File: src/rtl/bus_pkg.sv
// Shared arbiter types: FSM state, master id and default grant timeout.
package bus_pkg;

  typedef enum logic [1:0] {
    IDLE    = 2'd0,
    GRANT1  = 2'd1,
    GRANT2  = 2'd2,
    RELEASE = 2'd3
  } arb_state_e;

  typedef enum logic {
    M1 = 1'b0,
    M2 = 1'b1
  } master_e;

  localparam int TIMEOUT_DEF = 16;

endpackage

File: src/rtl/counter.sv
// Generic up-counter with asynchronous active-high clear.
module counter #(
  parameter int WIDTH = 8
) (
  input  logic             rst,
  input  logic             clk,
  input  logic             incr,
  output logic [WIDTH-1:0] count
);

  logic [WIDTH-1:0] count_q;
  logic [WIDTH-1:0] count_d;

  always_comb begin
    count_d = count_q;
    if (incr) count_d = count_q + WIDTH'(1);
  end

  always_ff @(posedge clk or posedge rst) begin
    if (rst) count_q <= '0;
    else     count_q <= count_d;
  end

  assign count = count_q;

endmodule

File: src/rtl/bus_arbiter.sv
// Two-master bus arbiter with grant timeout and one-cycle turnaround.
// Define BUS_ARB_ROUND_ROBIN_EN for round-robin; fixed priority otherwise.
module bus_arbiter
  import bus_pkg::*;
#(
  parameter int TIMEOUT = TIMEOUT_DEF,
  parameter int CNT_W   = 8
) (
  input  logic CLK,
  input  logic RSTN,
  input  logic M1_REQ,
  input  logic M2_REQ,
  input  logic B_UTIL,
  output logic M1_GRANT,
  output logic M2_GRANT,
  output logic M_SEL,
  output logic ARB_BUSY,
  output logic TIMEOUT_ERR
);

  localparam logic [CNT_W-1:0] CNT_MAX = CNT_W'(TIMEOUT - 1);

  arb_state_e state_q, state_d;
  arb_state_e both_pick;
  logic util_seen_q, util_seen_d;
  logic cnt_clr_q, cnt_clr_d;
  logic m1_grant_q, m1_grant_d;
  logic m2_grant_q, m2_grant_d;
  logic m_sel_q, m_sel_d;
  logic busy_q, busy_d;
  logic terr_q, terr_d;
  logic [CNT_W-1:0] count;
  logic in_grant_q, in_grant_d;
  logic req_cur, incr, cnt_rst;

  assign in_grant_q = (state_q == GRANT1) || (state_q == GRANT2);
  assign in_grant_d = (state_d == GRANT1) || (state_d == GRANT2);
  assign req_cur    = (state_q == GRANT2) ? M2_REQ : M1_REQ;
  assign incr = in_grant_q && !util_seen_q && !B_UTIL
             && (count != CNT_MAX);

  // Clear is a single flop so the async clear input never glitches.
  assign cnt_rst = RSTN | cnt_clr_q;

  counter #(
    .WIDTH(CNT_W)
  ) u_cnt (
    .rst  (cnt_rst),
    .clk  (CLK),
    .incr (incr),
    .count(count)
  );

`ifdef BUS_ARB_ROUND_ROBIN_EN
  master_e last_q, last_d;

  assign both_pick = (last_q == M2) ? GRANT1 : GRANT2;

  always_comb begin
    last_d = last_q;
    if (state_q == IDLE && state_d == GRANT1) last_d = M1;
    if (state_q == IDLE && state_d == GRANT2) last_d = M2;
  end

  always_ff @(posedge CLK or posedge RSTN) begin
    if (RSTN) last_q <= M2;
    else      last_q <= last_d;
  end
`else
  assign both_pick = GRANT1;
`endif

  always_comb begin
    state_d = state_q;
    terr_d  = 1'b0;
    unique case (state_q)
      IDLE: begin
        if (M1_REQ && M2_REQ) state_d = both_pick;
        else if (M1_REQ)      state_d = GRANT1;
        else if (M2_REQ)      state_d = GRANT2;
      end
      GRANT1, GRANT2: begin
        // A live transfer is never cut; release beats timeout.
        if (B_UTIL) begin
          state_d = state_q;
        end else if (!req_cur) begin
          state_d = RELEASE;
        end else if (!util_seen_q && count == CNT_MAX) begin
          state_d = RELEASE;
          terr_d  = 1'b1;
        end
      end
      RELEASE: state_d = IDLE;
      default: state_d = IDLE;
    endcase
  end

  always_comb begin
    util_seen_d = 1'b0;
    if (in_grant_d) util_seen_d = util_seen_q | (in_grant_q & B_UTIL);
    cnt_clr_d  = !in_grant_d;
    m1_grant_d = (state_d == GRANT1);
    m2_grant_d = (state_d == GRANT2);
    busy_d     = in_grant_d;
    m_sel_d    = m_sel_q;
    if (state_d == GRANT1) m_sel_d = 1'b0;
    if (state_d == GRANT2) m_sel_d = 1'b1;
  end

  always_ff @(posedge CLK or posedge RSTN) begin
    if (RSTN) begin
      state_q     <= IDLE;
      util_seen_q <= 1'b0;
      cnt_clr_q   <= 1'b1;
      m1_grant_q  <= 1'b0;
      m2_grant_q  <= 1'b0;
      m_sel_q     <= 1'b0;
      busy_q      <= 1'b0;
      terr_q      <= 1'b0;
    end else begin
      state_q     <= state_d;
      util_seen_q <= util_seen_d;
      cnt_clr_q   <= cnt_clr_d;
      m1_grant_q  <= m1_grant_d;
      m2_grant_q  <= m2_grant_d;
      m_sel_q     <= m_sel_d;
      busy_q      <= busy_d;
      terr_q      <= terr_d;
    end
  end

  assign M1_GRANT    = m1_grant_q;
  assign M2_GRANT    = m2_grant_q;
  assign M_SEL       = m_sel_q;
  assign ARB_BUSY    = busy_q;
  assign TIMEOUT_ERR = terr_q;

endmodule

File: config.mk
export PLATFORM = ihp-sg13g2
export DESIGN_NAME = bus_arbiter
export DESIGN_NICKNAME = d
export VERILOG_FILES = /design/src/rtl/bus_pkg.sv /design/src/rtl/counter.sv /design/src/rtl/bus_arbiter.sv
export SDC_FILE = /design/constraint.sdc
export NUM_CORES = 1
export LEC_CHECK = 0
export ABC_AREA = 1
export BUFFER_PORTS_ARGS = -buffer_cell sg13g2_buf_2
export CELL_PAD_IN_SITES_DETAIL_PLACEMENT = 0
export CELL_PAD_IN_SITES_GLOBAL_PLACEMENT = 1
export CORE_MARGIN = 20
export CORE_UTILIZATION = 25
export CTS_BUF_LIST = sg13g2_buf_16
export DETAILED_ROUTE_END_ITERATION = 8
export PLACE_DENSITY = 0.54
export SLEW_MARGIN = 20
export SYNTH_ARGS = -nofsm -noshare
export SYNTH_HDL_FRONTEND = slang
export SYNTH_SLANG_ARGS = --single-unit
File: constraint.sdc
create_clock -name CLK -period 1.4 [get_ports CLK]
set_input_delay 0.14 -clock CLK [delete_from_list [all_inputs] [get_ports CLK]]
set_output_delay 0.14 -clock CLK [all_outputs]
set_load 0.02 [all_outputs]
# After elaboration in Yosys (flattened, before gate mapping)
# Cells that the tools add are included.
# op_classes
add_sub_neg,1
n_eq_ne,7
mux,15
bitwise_logic,3
reduce_logical,13
# op_table
op,n
2-bit 2-to-1 mux,6
8-bit by 1-bit adder with 8-bit output (second input constant),1
8-bit by 4-bit == test with 1-bit output (second input constant),1
1-bit 2-to-1 mux,8
8-bit by 4-bit != test with 1-bit output (second input constant),1
2-bit == test (second input constant),3
2-bit case mux with 3 select lines,1
1-bit logical AND,5
2-bit by 1-bit == test with 1-bit output (second input constant),2
1-bit zero test,3
2-bit zero test,1
1-bit logical OR,2
1-bit bitwise OR,2
2-bit nonzero test,1
2-bit OR reduction,1
1-bit AND,1
# totals
ff_bits,17
in_bits,5
out_inout_bits,5
word_cells,48

# Depth between registers and ports, before layout
# Gate-level depths: netlist of the first run.
# logic_depth
word_depth,9
depth_mapped,10
depth_no_buf,10

# Cells and area by module
# Synthesis of the first run repeated with hierarchy kept, for this count alone.
# unflattened
hier_cells,90
area_unflattened_um2,1446.1
# modules_own_cells
mod,n_inst,cells_each,area_per_inst_um2,seq_area_each_um2
bus_arbiter,1,57,827.4,440.9
counter,1,33,618.7,391.9

# Worst setup path after synthesis of the first run
# No wires, ideal clock.
# synth_path
path_kind,reg-to-reg
start,register state_q[1]
end,"register u_cnt.count_q[7], in the netlist u_cnt.count[7]"
arrival_time_ns,0.931
t_required_ns,1.275
slack_ns,0.344
stages_incl_launch_ff,10
synth_period_minus_slack_ns,1.056
cell_sequence,dfrbpq_1 inv_4 nor2_2 nor2_2 nor2b_2 nand2_2 nor2b_2 nand3_1 nor2_2 xnor2_1
# synth_between
elab_chain_cells,5
# synth_rtl
element,line_no,text
start: declaration,bus_arbiter.sv:23,"arb_state_e state_q, state_d;"
start signal: assignment,bus_arbiter.sv:121,state_q <= state_d;
2-bit by 1-bit == test with 1-bit output or 2-bit == test (tied branches),bus_arbiter.sv:36,assign in_grant_q = (state_q == GRANT1) || (state_q == GRANT2);
1-bit logical OR *,bus_arbiter.sv:36,
1-bit logical AND * (2 in a row),bus_arbiter.sv:39,assign incr = in_grant_q && !util_seen_q && !B_UTIL
1-bit logical AND *,bus_arbiter.sv:40,&& (count != CNT_MAX);
end signal: assignment,counter.sv:21,else count_q <= count_d;
end: declaration,counter.sv:11,logic [WIDTH-1:0] count_q;
# Every way passes the cells marked *; elsewhere a longest branch is shown, timed or not.
# A chain may end at the register's enable or synchronous reset.

# Worst setup path in the final report of the first run
# Ends and elaborated chain as after synthesis.

==> flow_summary.yaml, run 1 <==
pwr:
  p_leak_nw: 236
  p_total_mw: 2.08
  ir_drop_uv: 9820
  p_per_area_mw_per_mm2: 1200
critical_path:
  path_common_cell: "nor2_2"
  crit_path_max_fanout: 5
  cp_slowest_stage_delay_ps: 230
  cp-end-kind: "flip-flop"
  arrival_ps: 1170
  path_delay_family: "simple AND/OR/NAND/NOR gates"
  cp_cell_sequence: "inv_4, nor2_2, nor2_2, nor2b_2, nand2_2, nor2b_2, nand3_1, nor2_2, xnor2_1"
  path_class: "flip-flop to flip-flop"
  reg2reg_from: "state_q[1]"
  startpoint: "state_q[1]"
  required_ps: 1410
  slowest_stage: "dfrbpq_1"
  start_kind: "flip-flop"
  crit_buf_inv: 1
clock_network:
  cts_setup_buffers: 0
  cts_resized: 0
  cts.sinks: 17
  cts_hold_buf: 0
  cts_buffers: 5
  cts_tree: "done"
  cts_root_buf: "buf_16"
  path_clk_slew_ps: 20
  clk_latency_ps: 130
  ctsLongestPathBuffers: 2
  htreeDepth: 2
route:
  avgViaCountPerCell: 5.04
  firstDrtPassIters: 3
  wirelength_metal2_um: 998
  wl_per_cell_um: 19.7
  detail-route-antenna-nets: 0
  routed_wl_mm: 1.99
  metal3WireLength_um: 988
  drc: 0
  drt_iter0_drc: 20
  vias: 509
  wl_metal4_um: 0
grt:
  grt_pass1_wl_mm: 3.11
  overflow: 0
  first_global_vias: 560
  grt_max_degree: 9
  grt_util_all_layers: 0.0238
  antenna_found_initial: 0
final_layout:
  post-route-util: 0.324
  final_cells: 101
  diodes: 0
  drive_gt1_frac: 0.238
  seq_area_um2: 833
  n_fill_cell: 361
  nets: 105
  areaGrowthSynthToFinish_pct: 23.5
  multi_input_area_um2: 497
  largest_register_ffs: 8
logic_synthesis:
  yosys_warnings: 1
  synth-seq-cells: 17
  yosysSeqAreaShare: 0.590
  synthesis.area_mm2: 0.00141
  synth_top_area_share: 0.590
  synth.largest_area_cell: "dfrbpq_1"
  syn_inst: 83
  avgSynthCellArea_um2: 17.0
  synthesis.nets: 88
  synth-main-ff-cell: "dfrbpq_1"
  ys_types: 15
  netlist_top_cells_count: "17 x dfrbpq_1, 13 x inv_1, 13 x nand2_1"
  yosysMostFrequentCell: "dfrbpq_1"
  synth_area_leaders: "dfrbpq_1 59%, nand2_1 6.7%, xnor2_1 6.2%"
placed_design:
  gp_congestion: 0.482
  port_buffers: 9
  placed_cells: 93
  dp_slack_ps: 229
  hpwl_mm: 1.50
job:
  drv_cap: 0
floorplanning:
  num_rows: 19
  dieArea_mm2: 0.0133
  io_pins: 10
  die_width_um: 115
  die_height_um: 115
  start_util: 0.262
  core_mm2: 0.00538
  n_tap_cell: 0
timing:
  setup_viol: 0
  period_needed_ps: 1170
  drv_fanout: 0
  finalHoldViolations: 0
  relSlewSlack: 0.823
  period_share: 0.833
  setup_ws_ps: 234
  final_max_slew_viol_count: 0
  worst_slew_pin_slew_ps: 444
  rsz0062_at_grt: "no"
  fmax_ghz: 0.858
  skew_ps: 0.977
  fin_setup_tns_ps: 0
run_status:
  status: "complete, no violations"
worst_hold_path:
  worstHoldStart: "B_UTIL"
  hold_class: "input port to flip-flop"
-- layout by cell type (no fill, tap or decap) --
master / netlist / routed
dfrbpq_1: 17 / 17
inv_1: 13 / 16
nand2_1: 13 / 13
a21oi_1: 9 / 9
buf_2: 0 / 9
nor2_1: 7 / 7
xnor2_1: 6 / 6
buf_16: 0 / 5
nor2_2: 4 / 4
nand3_1: 3 / 3
nor2b_1: 3 / 3
nand2_2: 2 / 2
nor2b_2: 2 / 2
nor3_2: 1 / 1
inv_4: 1 / 1
nand3b_1: 1 / 1
nand2b_1: 1 / 1
buf_1: 0 / 1
-- path summary, 6_finish.rpt --
| check | to | slack (ps) | cells after the start |
|---|---|---|---|
| worst max-delay path | u_cnt.count[7] | 230 | 9 |
| worst min-delay path | util_seen_q | 220 | 3 |
| worst max register to register | u_cnt.count[7] | 230 | 9 |
| worst min register to register | u_cnt.count[1] | 280 | 1 |
| max in group asynchronous | u_cnt.count[3] | 610 | 1 |
| min in group asynchronous | util_seen_q | 330 | 2 |
-- cell type report --
cell class,instances,area share
Inverter,14,0.0468
Clock inverter,3,0.00937
Timing Repair Buffer,10,0.0510
Sequential cell,17,0.478
Multi-Input combinational cell,52,0.285
Clock buffer,5,0.130
-- worst register-to-register path, delay by kind of cell, from the launching register on --
family                    cells  stage delay [ps]
DFF                           1              230
buffers and inverters         1               40
and+or+nand+nor               7              690
xor gates and xnor gates      1               90
-- power breakdown --
group	switching [mW]	internal, mW	total [mW]
Combinational	0.242	0.164	0.407
Sequential	0.0655	0.915	0.981
Clock	0.172	0.525	0.698
Total	0.480	1.60	2.08
-- per-layer routing --
metal,track usage,up-vias,part of all wire
Metal3,0.0457,0,0.50
Metal1,-,301,-
Metal4,0,0,0
Metal5,0,-,0
Metal2,0.0498,208,0.50
-- cell families (layout without fill, tap and decap cells) --
group	count (synthesis)	in the layout	synth area share
compound gates	9	9	0.0578
simple gates	37	37	0.233
xor+xnor	6	6	0.0617
buf+inv	14	32	0.0578
flops	17	17	0.590
-- per-stage QoR --
step | area, µm² | hold slack (ps)
2_1_floorplan | 1410 | 260
4_1_cts | 1740 | 215
6_report | 1740 | 219
3_3_place_gp | 1500 | 271
3_5_place_dp | 1500 | 276
5_1_grt | 1740 | 223
Note: power is estimated with default switching activity, not from simulation.
==> inputs of run 2 (changes only) <==
==> constraint.sdc (replaced) <==
create_clock -name CLK -period 1.15 [get_ports CLK]
set_input_delay 0.115 -clock CLK [delete_from_list [all_inputs] [get_ports CLK]]
set_output_delay 0.115 -clock CLK [all_outputs]
set_load 0.02 [all_outputs]
==> flow_summary.yaml, run 2 (synthesis gave the netlist of run 1 again) <==
route:
  routed_wl_mm: 2.08
  firstDrtPassIters: 4
  wl_per_cell_um: 18.9
  drc: 0
  detail-route-antenna-nets: 0
  vias: 562
  avgViaCountPerCell: 5.11
  drt_iter0_drc: 8
critical_path:
  cp-end-kind: "flip-flop"
  path_class: "flip-flop to flip-flop"
  start_kind: "flip-flop"
  arrival_ps: 1080
  required_ps: 1160
  crit_path_max_fanout: 3
run_status:
  status: "complete, no violations"
floorplanning:
  dieArea_mm2: 0.0133
  n_tap_cell: 0
  die_width_um: 115
  num_rows: 19
  die_height_um: 115
  core_mm2: 0.00538
  io_pins: 10
  start_util: 0.262
pwr:
  p_per_area_mw_per_mm2: 1420
  clkPwrFrac: 0.329
  p_seq_frac: 0.468
  pwr-share-comb: 0.203
  p_sw_frac: 0.233
  ir_drop_uv: 12300
  switchingPower_mw: 0.599
  p_leak_nw: 234
  p_int_mw: 1.98
grt:
  antenna_found_initial: 0
  top_usage_layer: "Metal2"
  grt_max_degree: 9
  grt_pass1_wl_mm: 3.44
  grt_util_metal3: 0.0443
  overflow: 0
  grt_util_all_layers: 0.0254
  first_global_vias: 598
  metal2_usage: 0.0591
  grt_use_metal4: 0
clock_network:
  htreeDepth: 2
  cts_tree: "done"
  clk_latency_ps: 130
  path_clk_slew_ps: 20
  cts_buffers: 5
  cts_hold_buf: 0
  ctsLongestPathBuffers: 2
  cts.sinks: 17
  cts_root_buf: "buf_16"
timing:
  setup_ws_ps: 78.5
  setup_viol: 0
  worst_slew_pin_slew_ps: 218
  period_share: 0.932
  final_max_slew_viol_count: 0
  drv_fanout: 0
  relSlewSlack: 0.913
  hold_slack_ps: 210
  skew_ps: 1.08
  finalHoldViolations: 0
  fmax_ghz: 0.933
  period_needed_ps: 1070
  fin_setup_tns_ps: 0
final_layout:
  areaGrowthSynthToFinish_pct: 28.8
  layout_common_cells: "16 x dfrbpq_1, 16 x inv_1, 12 x nand2_1, 10 x buf_1"
  final_cells: 110
  largest_register_ffs: 8
  drive_gt1_frac: 0.245
  finalInstanceArea_mm2: 0.00182
  nets: 114
  diodes: 0
placed_design:
  placed_cells: 98
  hpwl_mm: 1.62
  place_area_mm2: 0.00154
  dp_slack_ps: 18.6
  port_buffers: 9
  gp_congestion: 0.482
worst_hold_path:
  hold_class: "input port to flip-flop"
job:
  drv_cap: 0
## run 2: cell types whose count changed in the layout (fill, tap and decap cells not counted)
cell / change
buf_1: +9
dfrbpq_1: -1
dfrbpq_2: +1
nand2_1: -1
nand2_2: +1
nor2_1: -1
nor2_2: +1
## run 2: path summary, 6_finish.rpt
kind	slack (ps)	start	to	cells after the start
min	210	B_UTIL	util_seen_q	3
min in group asynchronous	310	RSTN	state_q[1]	2
max reg2reg	80	state_q[0]	u_cnt.count[6]	9
max	80	state_q[0]	u_cnt.count[6]	9
max in group asynchronous	520	cnt_clr_q	u_cnt.count[5]	2
min reg2reg	280	u_cnt.count[3]	u_cnt.count[3]	2
## run 2: metal layers
layer,part of all wire,wire length (µm)
Metal2,0.48,1010
Metal3,0.49,1030
Metal4,0.021,44
Metal5,0,0
## run 2: cell type report
class | instances | area [µm²]
clock buffer | 5 | 227
clock inverter | 3 | 16.3
fill | 348 | 3560
inverter | 14 | 81.6
multi-input combinational | 52 | 504
sequential | 17 | 835
timing repair buffer | 19 | 154
## run 2: repair_timing
item                                    4_1_cts  5_1_grt
resized for setup                             0        3
endpoints found under the setup margin        0        8
setup buffers                                 0        4
## run 2: critical path, cell delays in order, from the launching register on
cell and delay [ps]:
dfrbpq_1 200, inv_1 60, nor2_2 90, nor2_2 60, nor2b_2 80, nand2_2 70
nor2b_2 60, nand3_1 140, buf_1 110, xnor2_1 80
## run 2: per-stage QoR
step,total power [mW],utilization
finish,2.57,0.338
global route,2.71,0.338
CTS,2.59,0.331
detailed placement,1.73,0.286
global placement,1.73,0.286
floorplan,1.57,-
## run 2: power by group through the flow
stage / clock network [mW] / logic (mW) / registers (mW)
final: 0.846 / 0.523 / 1.20
after global routing: 0.883 / 0.608 / 1.22
after CTS: 0.859 / 0.527 / 1.21
after detailed placement: 0 / 0.524 / 1.21
after global placement: 0 / 0.527 / 1.20
after floorplan: 0 / 0.349 / 1.22
==> inputs of run 3 (changes only) <==
--- a/config.mk
+++ b/config.mk
@@ -10,10 +10,10 @@
 export CELL_PAD_IN_SITES_DETAIL_PLACEMENT = 0
 export CELL_PAD_IN_SITES_GLOBAL_PLACEMENT = 1
 export CORE_MARGIN = 20
-export CORE_UTILIZATION = 25
+export CORE_UTILIZATION = 30
 export CTS_BUF_LIST = sg13g2_buf_16
 export DETAILED_ROUTE_END_ITERATION = 8
-export PLACE_DENSITY = 0.54
+export PLACE_DENSITY = 0.61
 export SLEW_MARGIN = 20
 export SYNTH_ARGS = -nofsm -noshare
 export SYNTH_HDL_FRONTEND = slang
==> flow_summary.yaml, run 3 (synthesis gave the netlist of run 1 again) <==
run_status:
  status: "complete, no violations"
timing:
  worst_slew_pin_slew_ps: 214
  period_share: 0.897
  setup_viol: 0
  relSlewSlack: 0.915
  final_max_slew_viol_count: 0
  finalHoldViolations: 0
  fmax_ghz: 0.970
  drv_fanout: 0
  period_needed_ps: 1030
  skew_ps: 0.651
clock_network:
  clk_latency_ps: 130
  path_clk_slew_ps: 20
  ctsLongestPathBuffers: 2
  htreeDepth: 2
  cts_root_buf: "buf_16"
  cts.sinks: 17
  cts_tree: "done"
  cts_buffers: 5
  cts_hold_buf: 0
floorplanning:
  core_mm2: 0.00438
  num_rows: 17
  n_tap_cell: 0
  die_width_um: 109
  io_pins: 10
  die_height_um: 109
  dieArea_mm2: 0.0118
  start_util: 0.322
route:
  routed_wl_mm: 2.10
  avgViaCountPerCell: 5.08
  wl_metal4_um: 2
  detail-route-antenna-nets: 0
  wirelength_metal2_mm: 1.03
  firstDrtPassIters: 2
  metal3WireLength_mm: 1.06
  wl_per_cell_um: 18.7
  drt_iter0_drc: 3
  vias: 569
  drc: 0
final_layout:
  layout_commonest_cell: "inv_1"
  drive_gt1_frac: 0.268
  layout_common_cells: "16 x inv_1, 15 x dfrbpq_1, 12 x buf_1"
  multi_input_area_um2: 512
  seq_area_um2: 836
  n_fill_cell: 270
  final_cells: 112
  areaGrowthSynthToFinish_pct: 30.5
  nets: 116
  diodes: 0
  largest_register_ffs: 8
grt:
  grt_util_all_layers: 0.0295
  grt_util_metal3: 0.0544
  antenna_found_initial: 0
  metal2_usage: 0.0644
  grt_max_degree: 9
  grt_pass1_wl_mm: 3.65
  grt_use_metal4: 0
  top_usage_layer: "Metal2"
  overflow: 0
  first_global_vias: 651
critical_path:
  reg2reg_to: "M_SEL"
  required_ps: 1160
  path_class: "flip-flop to flip-flop"
  slowest_stage: "dfrbpq_1"
  cp_slowest_stage_delay_ps: 180
  reg2reg_from: "u_cnt.count[4]"
  crit_path_max_fanout: 4
  arrival_ps: 1040
  rrSetupSlack_ps: 120
  start_kind: "flip-flop"
  rr_worst_depth: 10
  startpoint: "u_cnt.count[4]"
  cp-end-kind: "flip-flop"
  cp_cell_sequence: "inv_1, nand2_1, nor2_1, nand3_1, nand2_2, nand2_1, nand2b_1, nand2_2, inv_1, a21oi_1"
  crit_buf_inv: 2
  path_delay_family: "simple AND/OR/NAND/NOR gates"
worst_hold_path:
  holdPathStages: 3
  min_to: "util_seen_q"
  worstHoldStart: "B_UTIL"
  hold_class: "input port to flip-flop"
pwr:
  p_total_mw: 2.63
  p_leak_nw: 171
  p_per_area_mw_per_mm2: 1430
  ir_drop_uv: 10000
job:
  drv_cap: 0
placed_design:
  hpwl_mm: 1.55
  gp_congestion: 0.495
  port_buffers: 9
  placed_cells: 101
[run 3: cell type report]
class | count | share of cell area
multi-input cells | 52 | 0.278
inverters | 14 | 0.0443
clock buffers | 5 | 0.123
flip-flops and latches | 17 | 0.454
clock inverters | 3 | 0.00887
repair buffers | 21 | 0.0916
[run 3: worst max path at each step]
stage                           endpoint  slack, ps  depth (start not counted)
after floorplan           u_cnt.count[7]         90                          9
after global placement             M_SEL         80                         10
after detailed placement           M_SEL         60                         10
after CTS                          M_SEL         40                         10
after global routing               M_SEL        -10                          9
final                              M_SEL        120                         10
[run 3: through the flow]
stage | hold WS, ps | worst slack, ps | util | area, µm² | TNS [ps]
floorplan | 239 | 94.0 | - | 1410 | 0
global placement | 272 | 82.1 | 0.356 | 1560 | 0
detailed placement | 274 | 58.4 | 0.356 | 1560 | 0
CTS | 203 | 42.8 | 0.411 | 1800 | 0
global route | 221 | -12.2 | 0.420 | 1840 | -12.2
finish | 204 | 119 | 0.420 | 1840 | 0
[run 3: per-layer routing]
layer   part of all wire  up-vias
Metal5                 0        -
Metal4           0.00095        0
Metal3              0.51        2
Metal2              0.49      245
Metal1                 -      322
[run 3: what timing repair did]
item,4_1_cts,5_1_grt
gates resized for setup,0,6
setup buffers,0,3
setup endpoints to repair,0,7
endpoints found under the hold margin,0,0
[run 3: where the power goes]
| group | internal [mW] | switching, mW |
|---|---|---|
| clock network | 0.639 | 0.214 |
| logic | 0.242 | 0.328 |
| registers | 1.12 | 0.0851 |
| total | 2.00 | 0.627 |
[run 3: worst register-to-register path: stages (launching register included)]
cell and delay (ps):
dfrbpq_1 180, inv_1 60, nand2_1 60, nor2_1 110, nand3_1 140, nand2_2 70, nand2_1 60, nand2b_1 70
nand2_2 70, inv_1 60, a21oi_1 30
